[config.mk]
export PLATFORM = ihp-sg13g2
export DESIGN_NAME = mux2_stream_arbiter
export DESIGN_NICKNAME = d
export VERILOG_FILES = /design/src/rtl/mux2_stream_arbiter.sv
export SDC_FILE = /design/constraint.sdc
export NUM_CORES = 1
export LEC_CHECK = 0
export CORE_AREA = 25 25 88 91
export CTS_CLUSTER_DIAMETER = 120
export DETAILED_ROUTE_END_ITERATION = 8
export DIE_AREA = 0 0 113 116
export DONT_BUFFER_PORTS = 1
export SYNTH_ARGS = -nofsm -noshare
export SYNTH_HDL_FRONTEND = slang
export SYNTH_SLANG_ARGS = --single-unit
export TNS_END_PERCENT = 100
[constraint.sdc]
create_clock -name clk -period 0.8 [get_ports clk]
set_input_delay 0.08 -clock clk [delete_from_list [all_inputs] [get_ports clk]]
set_output_delay 0.08 -clock clk [all_outputs]
set_load 0.02 [all_outputs]
[src/rtl/mux2_stream_arbiter.sv]
// mux2_stream_arbiter: picks one of two valid/ready streams per cycle and
// registers the chosen word with the select that picked it.
// Contention is round-robin by default.
// Define MUX2_ARB_FIXED_PRIO_EN to make channel 0 always win contention.
module mux2_stream_arbiter #(
  parameter int unsigned WIDTH = 8
) (
  input  logic             clk,
  input  logic             rst,
  input  logic [WIDTH-1:0] d0,
  input  logic             v0,
  output logic             r0,
  input  logic [WIDTH-1:0] d1,
  input  logic             v1,
  output logic             r1,
  output logic [WIDTH-1:0] y,
  output logic             y_valid,
  input  logic             y_ready,
  output logic             s
);

  typedef enum logic {StEmpty, StFull} state_e;

  state_e           state_q, state_d;
  logic [WIDTH-1:0] y_q, y_d;
  logic             s_q, s_d;
  logic             last_grant_q, last_grant_d;

  logic load;
  logic gnt_valid;
  logic gnt_ch;

  assign y_valid = (state_q == StFull);
  assign y       = y_q;
  assign s       = s_q;

  // Output slot can take a word when empty or when the held word leaves now.
  assign load = ~y_valid | y_ready;

  // Grant decision; depends only on valids and last_grant, never on y_ready.
  always_comb begin
    gnt_valid = 1'b0;
    gnt_ch    = 1'b0;
    if (v0 && v1) begin
      gnt_valid = 1'b1;
`ifdef MUX2_ARB_FIXED_PRIO_EN
      gnt_ch    = 1'b0;
`else
      gnt_ch    = ~last_grant_q;
`endif
    end else if (v0) begin
      gnt_valid = 1'b1;
      gnt_ch    = 1'b0;
    end else if (v1) begin
      gnt_valid = 1'b1;
      gnt_ch    = 1'b1;
    end
  end

  // Readies; forced low in a reset cycle so no handshake completes.
  always_comb begin
    r0 = ~rst & load & gnt_valid & ~gnt_ch;
    r1 = ~rst & load & gnt_valid & gnt_ch;
  end

  // Next-state: load a granted word, drain when nothing is granted, else hold.
  always_comb begin
    state_d      = state_q;
    y_d          = y_q;
    s_d          = s_q;
    last_grant_d = last_grant_q;
    if (load) begin
      if (gnt_valid) begin
        state_d      = StFull;
        y_d          = gnt_ch ? d1 : d0;
        s_d          = gnt_ch;
        last_grant_d = gnt_ch;
      end else begin
        state_d = StEmpty;
      end
    end
  end

  // State registers; last_grant resets to 1 so channel 0 wins first contest.
  always_ff @(posedge clk) begin
    if (rst) begin
      state_q      <= StEmpty;
      y_q          <= '0;
      s_q          <= 1'b0;
      last_grant_q <= 1'b1;
    end else begin
      state_q      <= state_d;
      y_q          <= y_d;
      s_q          <= s_d;
      last_grant_q <= last_grant_d;
    end
  end

endmodule

==> results of run 1 <==
-- power by group through the flow --
stage,registers [mW],logic (mW),clock network [mW]
floorplan,0.838,0.0924,0
global placement,0.849,0.109,0
detailed placement,0.850,0.112,0
CTS,0.838,0.133,0.203
global route,0.839,0.170,0.227
finish,0.835,0.152,0.199
-- cell families (layout without fill, tap and decap cells) --
logic type	count (synthesis)	in the layout	share of synthesized area (%)
buf+inv	4	22	4.33
flops	11	11	51.5
other cells	1	11	0.693
compound gates	26	26	24.2
simple gates	20	20	19.2
-- registers in the layout, summed over array words and instances, names as in the netlist --
signal        cells
y_valid           1
y                 8
last_grant_q      1
s                 1
-- synth_stat cells --
library cell / instances
and2_1: 7
a21oi_1: 9
inv_2: 1
buf_8: 1
and4_1: 2
and3_1: 1
nand2b_1: 3
nor2b_1: 1
tiehi: 1
nor3_1: 1
o21ai_1: 8
nor2_2: 2
buf_2: 1
nand2_2: 2
a21o_1: 1
dfrbpq_1: 11
a22oi_1: 8
inv_1: 1
nor2_1: 1
-- worst paths after layout --
check	start	endpoint	slack, ns	depth (start not counted)
worst max-delay path	y_valid	y[7]	-0.005	5
worst min-delay path	rst	y[5]	0.04	3
worst max register to register	y_valid	y[7]	-0.005	5
worst min register to register	s	s	0.38	1
-- layer usage --
metal | wire length, um | share of wire (%) | global-route usage [%]
Metal2 | 1510 | 52 | 7.70
Metal3 | 1370 | 47 | 5.15
Metal4 | 11 | 0.38 | 0
Metal5 | 0 | 0 | 0
-- final cells by class --
type,count,area share [%]
flip-flops and latches,11,41.1
multi-input cells,46,34.8
repair buffers,16,14.7
tie cells,11,6.04
clock buffers,3,2.06
inverters,2,0.962
clock inverters,1,0.412
-- worst register-to-register path, stage by stage, from the launching register on --
cell	delay, ns
dfrbpq_2	0.22
nand2b_1	0.09
and4_1	0.12
buf_2	0.09
a22oi_1	0.09
nand2b_1	0.07
-- what timing repair did --
item,CTS,global route
pin swaps,3,9
resized for setup,6,5
endpoints found under the setup margin,2,11
hold buffers,1,0
hold endpoints to repair,1,0
setup buffers,5,3
==> flow_summary.ini, run 1 <==
[routing]
wire_per_inst_um = 32.1
firstDrtPassIters = 4
vias = 520
dr.first_iter.drc_count = 54
antenna_left = 0
drc_errors = 0
via_per_inst = 5.78
wl_mm = 2.89

[worst_setup_path]
critical_path_buf_inv_count = 1
cpMaxStageDelayCell = dfrbpq_2
crit_type = flop to flop
worst_setup_path_start_kind = flop
worstPathArrival_ns = 0.85
crit_family = simple AND/OR/NAND/NOR gates
crit_path_end_kind = flop
critPathRequiredTime_ns = 0.85
path_cells = nand2b_1 -> and4_1 -> buf_2 -> a22oi_1 -> nand2b_1
cpMostUsedCell = nand2b_1
cp_max_fo = 3
critPathMaxStageDelay_ns = 0.22

[final_layout]
stdcell_count = 90
layout_commonest_cell = tiehi
postLayoutCoreUtil_pct = 32.9
syn_to_final_growth_pct = 26.2
fin_nets = 112
register_area_um2 = 543
final_cell_mix = tiehi (11), a21oi_1 (9), buf_1 (9), dfrbpq_1 (9)
final_area_mm2 = 0.00132
drive_gt1_share_pct = 18.9
multi_input_area_um2 = 459
antennaDiodeCount = 0
final.fill_count = 281

[floorplan]
fp.dieW_um = 113
fp.coreArea_mm2 = 0.00401
row_count = 17
die_area_mm2 = 0.0131
num_io_pins = 33
die_y_um = 116
tap_cells = 0
start_util_pct = 26.1

[synthesis]
syn_area_mm2 = 0.00105
postSynthCellCount = 62
ys_ff_latch = 11
synth_area_per_cell_um2 = 16.9
synth_seq_area_share_pct = 51.5
synth_warnings = 1
synth_cell_types = 19
yosys.area.top_type_share_pct = 51.5
synth_area_leaders = dfrbpq_1 (51%), a22oi_1 (8.3%), a21oi_1 (7.8%)
yosysTopAreaCell = dfrbpq_1

[power]
p_comb_share_pct = 12.8
clkPwrFrac_pct = 16.8
finalPower_mw = 1.19
p_seq_share_pct = 70.4
p_leak_nw = 172
vdd_drop_max_mv = 3.45
p_sw_mw = 0.240
internal_power_mw = 0.946
swShare_pct = 20.2
power_density_mw_per_mm2 = 898

[global_routing]
grt_pass1_wl_mm = 4.31
grt_overflow = 0
first_global_vias = 550
grt_max_degree = 13
grt_antenna_before_repair = 0
gr-usage-all-layers_pct = 3.15

[placement]
dp_hpwl_mm = 2.31
placed_cells = 78
routabilityCongestion = 0.549
post-place-ws_ns = 0.0404
place_area_mm2 = 0.00115
port_buffers = 0

[timing]
setup_viol_count_final = 2
min_period_ns = 0.805
maxSlewHeadroom_pct = 94.4
fin_setup_tns_ns = -0.00889
finalCritPeriodShare_pct = 101
fmax_mhz = 1240
worst_pin_slew_ns = 0.139
clock_skew_ns = 0.0155
hold_slack_ns = 0.0443
worst_slack_ns = -0.00472
hold_viol = 0
report.final.slew_viol_count = 0
rsz0062_at_grt = yes
drv_fanout = 0

[clock_tree]
cts.clk_slew.worst_paths_ns = 0.08
cts_tree = built
clock_path_buffers = 2
h-tree-depth = 1
clockRootBuffer = buf_2
cts-buffers-inserted = 3
clk-insertion-delay-late_ns = 0.17
clock-sinks = 11

[hold_path]
worstHoldPathType = primary input to flop

[status]
violations = negative setup slack
status = finished, violations left

[run]
maxCapViolCount = 0
Power figures use the tool's default switching activity.
==> inputs of run 2 (changes only) <==
CELL_PAD_IN_SITES_DETAIL_PLACEMENT = 0   (was unset)
CELL_PAD_IN_SITES_GLOBAL_PLACEMENT = 1   (was unset)
PLACE_DENSITY_LB_ADDON = 0.1   (was unset)
==> flow_summary.ini, run 2 (synthesis results as in run 1) <==
[status]
status = completed

[timing]
rsz0062_at_grt = yes
hold_viol = 0
drv_fanout = 0
finalCritPeriodShare_pct = 99.5
worst_pin_slew_ns = 0.152
min_period_ns = 0.796
fmax_mhz = 1260
maxSlewHeadroom_pct = 93.9
setup_viol_count_final = 0
report.final.slew_viol_count = 0
clock_skew_ns = 0.00292
fin_setup_tns_ns = 0

[global_routing]
grt_pass1_wl_mm = 4.10
grt_max_degree = 13
grt_antenna_before_repair = 0
gr-usage-all-layers_pct = 3.08
grt_overflow = 0
first_global_vias = 541

[worst_setup_path]
critPathMaxStageDelay_ns = 0.21
critical_path.endpoint = r0
startpoint = last_grant_q
cp_max_fo = 3
r2r_slack_ns = 0.04
r2r_cells = 5
worstPathArrival_ns = 0.72
critPathRequiredTime_ns = 0.72
crit_path_end_kind = primary output
path_cells = nand2b_1 -> and4_1 -> buf_8
r2r_end = y[7]
crit_type = flop to primary output
worst_setup_path_start_kind = flop
cpMaxStageDelayCell = dfrbpq_2
reg2reg_from = y_valid

[hold_path]
worstHoldPathType = primary input to flop

[floorplan]
fp.coreArea_mm2 = 0.00401
fp.dieW_um = 113
num_io_pins = 33
die_y_um = 116
tap_cells = 0
start_util_pct = 26.1
die_area_mm2 = 0.0131
row_count = 17

[routing]
drc_errors = 0
via_per_inst = 5.48
antenna_left = 0
firstDrtPassIters = 3
metal3RoutedLength_mm = 1.39
wl_mm = 2.78
wl_metal2_mm = 1.39
dr.first_iter.drc_count = 23
wire_per_inst_um = 30.9
vias = 493
dr_wl_metal4_um = 0

[run]
maxCapViolCount = 0

[final_layout]
final_area_mm2 = 0.00133
multi_input_area_um2 = 466
syn_to_final_growth_pct = 27.2
largest_reg_flops = 8
final_cell_mix = tiehi (11), a21oi_1 (9), dfrbpq_1 (9)
final.fill_count = 289
antennaDiodeCount = 0
fin_nets = 112
register_area_um2 = 543
layout_commonest_cell = tiehi
drive_gt1_share_pct = 23.3

[placement]
routabilityCongestion = 0.517
place_area_mm2 = 0.00119
port_buffers = 0
dp_hpwl_mm = 2.28

[clock_tree]
clock_path_buffers = 2
cts-buffers-inserted = 3
clk-insertion-delay-late_ns = 0.16
h-tree-depth = 1
cts_tree = built
clockRootBuffer = buf_2
clock-sinks = 11
cts.clk_slew.worst_paths_ns = 0.07

[power]
vdd_drop_max_mv = 4.37
p_leak_nw = 169
finalPower_mw = 1.18
power_density_mw_per_mm2 = 887
## run 2: cell types whose count changed in the layout (fill, tap and decap cells not counted)
cell	before	now
buf_1	9	7
buf_2	5	7
and4_1	2	1
and4_2	0	1
nand2b_1	3	2
nand2b_2	0	1
## run 2: layer usage
metal	track usage, %	up-vias	part of all wire [%]
Metal5	0	-	0
Metal4	0	0	0
Metal3	5.46	0	50
Metal2	6.96	216	50
Metal1	-	277	-
## run 2: repair_timing
item / in CTS / in global routing
pin swaps: 3 / 8
hold buffers: 1 / 0
setup buffers: 5 / 0
hold endpoints to repair: 1 / 0
setup endpoints to repair: 2 / 12
resized for setup: 6 / 5
## run 2: layout make-up
cell class                 instances  share of cell area [%]
sequential                        11                    40.7
clock inverter                     1                   0.409
clock buffer                       3                    2.04
multi-input combinational         46                    35.0
timing repair buffer              16                    14.9
tie                               11                    5.99
inverter                           2                   0.954
## run 2: how the worst min path moves through the flow
stage,from,endpoint,slack (ns),cells past startpoint
after global placement,rst,y_valid,0.14,1
after global routing,rst,y[7],0.03,2
after floorplan,rst,y_valid,0.13,1
after CTS,rst,y[7],0.03,2
final,rst,y[7],0.04,2
after detailed placement,rst,y_valid,0.14,1
## run 2: critical path, delay by kind of cell (launching register included)
kind                   cells  cell delay [ns]
DFF                        1             0.21
buffers and inverters      1             0.09
and+or+nand+nor            2             0.25
## run 2: power by group
part | switching, mW | internal (mW)
logic | 0.0736 | 0.0796
clock network | 0.115 | 0.0788
registers | 0.0436 | 0.790
## run 2: through the flow
stage / std cells / util, % / hold slack (ns) / setup WS [ns]
after floorplan: 72 / - / 0.133 / 0.00121
after detailed placement: 80 / 29.8 / 0.137 / 0.0754
final: 90 / 33.2 / 0.0386 / 0.00424
after global placement: 80 / 29.8 / 0.136 / 0.0786
after global routing: 90 / 33.2 / 0.0273 / -0.0673
after CTS: 90 / 32.9 / 0.0312 / -0.0137
==> inputs of run 3 (changes only) <==
ABC_AREA = 1   (was unset)
CORE_AREA = 20 20 83 86   (was 25 25 88 91)
DIE_AREA = 0 0 103 106   (was 0 0 113 116)
==> flow_summary.ini, run 3 <==
[routing]
antenna_left = 0
wire_per_inst_um = 24.6
via_per_inst = 5.17
dr.first_iter.drc_count = 12
vias = 589
wl_mm = 2.80
drc_errors = 0
firstDrtPassIters = 3

[power]
finalPower_mw = 1.18
p_comb_share_pct = 13.2
p_leak_nw = 149
p_seq_share_pct = 70.0
clkPwrFrac_pct = 16.7
internal_power_mw = 0.935
vdd_drop_max_mv = 2.03
p_sw_mw = 0.248
power_density_mw_per_mm2 = 841
swShare_pct = 20.9

[timing]
fmax_mhz = 1160
hold_slack_ns = 0.0399
maxSlewHeadroom_pct = 92.8
min_period_ns = 0.860
hold_viol = 0
rsz0062_at_grt = yes
clock_skew_ns = 0.00579
finalCritPeriodShare_pct = 108
worst_pin_slew_ns = 0.181
drv_fanout = 0
worst_slack_ns = -0.0604
setup_viol_count_final = 9
report.final.slew_viol_count = 0

[placement]
routabilityCongestion = 0.525
dp_hpwl_mm = 2.24
placed_cells = 102
post-place-ws_ns = 0.0510
port_buffers = 0

[floorplan]
fp.coreArea_mm2 = 0.00377
num_io_pins = 33
die_y_um = 106
die_area_mm2 = 0.0109
start_util_pct = 31.3
fp.dieW_um = 103
tap_cells = 0
row_count = 16

[hold_path]
worstHoldPathType = primary input to flop
hold_end = y[7]
hold_depth = 2
hold_start = d0[7]

[global_routing]
first_global_vias = 638
grt_antenna_before_repair = 0
grt_overflow = 0
grt_max_degree = 11
grt_pass1_wl_mm = 4.43
gr-usage-all-layers_pct = 3.92

[synthesis]
synth_cell_types = 15
synthTopCellsByCount = inv_1 (17), nand3_1 (17), nand2_1 (16), dfrbpq_1 (11), a21oi_1 (10)
yosys.area.top_type_share_pct = 45.6
synth_flop_cell = dfrbpq_1
synth_seq_area_share_pct = 45.6
synth_area_leaders = dfrbpq_1 (46%), nand3_1 (13%), nand2_1 (9.8%)
ys_ff_latch = 11
synth_area_per_cell_um2 = 13.6
syn_area_mm2 = 0.00118
yosysTopAreaCell = dfrbpq_1
synth_warnings = 1
postSynthCellCount = 87

[clock_tree]
h-tree-depth = 1
clk-insertion-delay-late_ns = 0.17
cts-buffers-inserted = 3
clock_path_buffers = 2
clock-sinks = 11
clockRootBuffer = buf_2
cts_tree = built
cts.clk_slew.worst_paths_ns = 0.07

[final_layout]
syn_to_final_growth_pct = 19.0
final_cell_mix = inv_1 (17), nand3_1 (17), nand2_1 (15)
fin_nets = 136
largest_reg_flops = 8
stdcell_count = 114
final.fill_count = 268
drive_gt1_share_pct = 16.7
antennaDiodeCount = 0

[worst_setup_path]
r2r_end = y[0]
cp_max_fo = 2
crit_path_end_kind = primary output
r2r_slack_ns = -0.03
r2r_cells = 7
crit_type = flop to primary output
worstPathArrival_ns = 0.78
worst_setup_path_start_kind = flop
reg2reg_from = y_valid
critPathRequiredTime_ns = 0.72

[status]
status = finished, violations left
violations = negative setup slack

[run]
maxCapViolCount = 0
## run 3: metal layers
metal,up-vias,wire (um),global-route usage (%)
Metal4,0,11,0
Metal3,4,1470,6.98
Metal1,327,-,-
Metal2,258,1320,8.97
Metal5,-,0,0
## run 3: cell type report
| class | instances | area (um2) | share of cell area (%) |
|---|---|---|---|
| flip-flops and latches | 11 | 541 | 38.5 |
| multi-input cells | 54 | 484 | 34.5 |
| repair buffers | 16 | 163 | 11.6 |
| inverters | 18 | 105 | 7.48 |
| tie cells | 11 | 79.8 | 5.68 |
| clock buffers | 3 | 27.2 | 1.94 |
| clock inverters | 1 | 5.44 | 0.387 |
## run 3: power groups by stage
stage | combinational (mW) | clock [mW] | sequential, mW
detailed placement | 0.137 | 0 | 0.844
global route | 0.180 | 0.223 | 0.833
finish | 0.157 | 0.198 | 0.828
CTS | 0.158 | 0.207 | 0.830
floorplan | 0.106 | 0 | 0.836
global placement | 0.136 | 0 | 0.846
## run 3: what timing repair did
| item | 4_1_cts | 5_1_grt |
|---|---|---|
| setup buffers | 6 | 1 |
| pin swaps | 6 | 3 |
| resized for setup | 4 | 2 |
| hold buffers | 1 | 0 |
| setup endpoints to repair | 2 | 12 |
| hold endpoints to repair | 9 | 0 |
## run 3: metrics by stage
| step | TNS, ns | util (%) | cell area [um2] |
|---|---|---|---|
| final | -0.192 | 37.3 | 1410 |
| after global routing | -0.890 | 37.3 | 1410 |
| after CTS | -0.455 | 37.0 | 1400 |
| after detailed placement | 0 | 34.2 | 1290 |
| after global placement | 0 | 34.2 | 1290 |
| after floorplan | 0 | - | 1250 |
## run 3: how the worst max path moves through the flow
stage,startpoint,to,slack [ns]
6_report,y_valid,r0,-0.06
5_1_grt,y_valid,r0,-0.13
4_1_cts,y_valid,r0,-0.08
3_5_place_dp,last_grant_q,y[1],0.05
3_3_place_gp,last_grant_q,y[0],0.03
2_1_floorplan,y_valid,r0,0.02
## run 3: cells by family (layout without fill, tap and decap cells)
family | after synthesis | after routing | synth area share, %
flip-flops | 11 | 11 | 45.6
AO/OA/AOI/OAI | 10 | 10 | 7.68
other | 1 | 11 | 0.614
AND/OR/NAND/NOR | 44 | 44 | 32.7
buffers and inverters | 21 | 38 | 13.4
## run 3: critical path, cell delays in order (launching register included)
cell and delay [ns]:
dfrbpq_2 0.20, inv_2 0.03, nor2_2 0.03, nor2_2 0.07, inv_4 0.04, buf_8 0.07, nor3_2 0.17
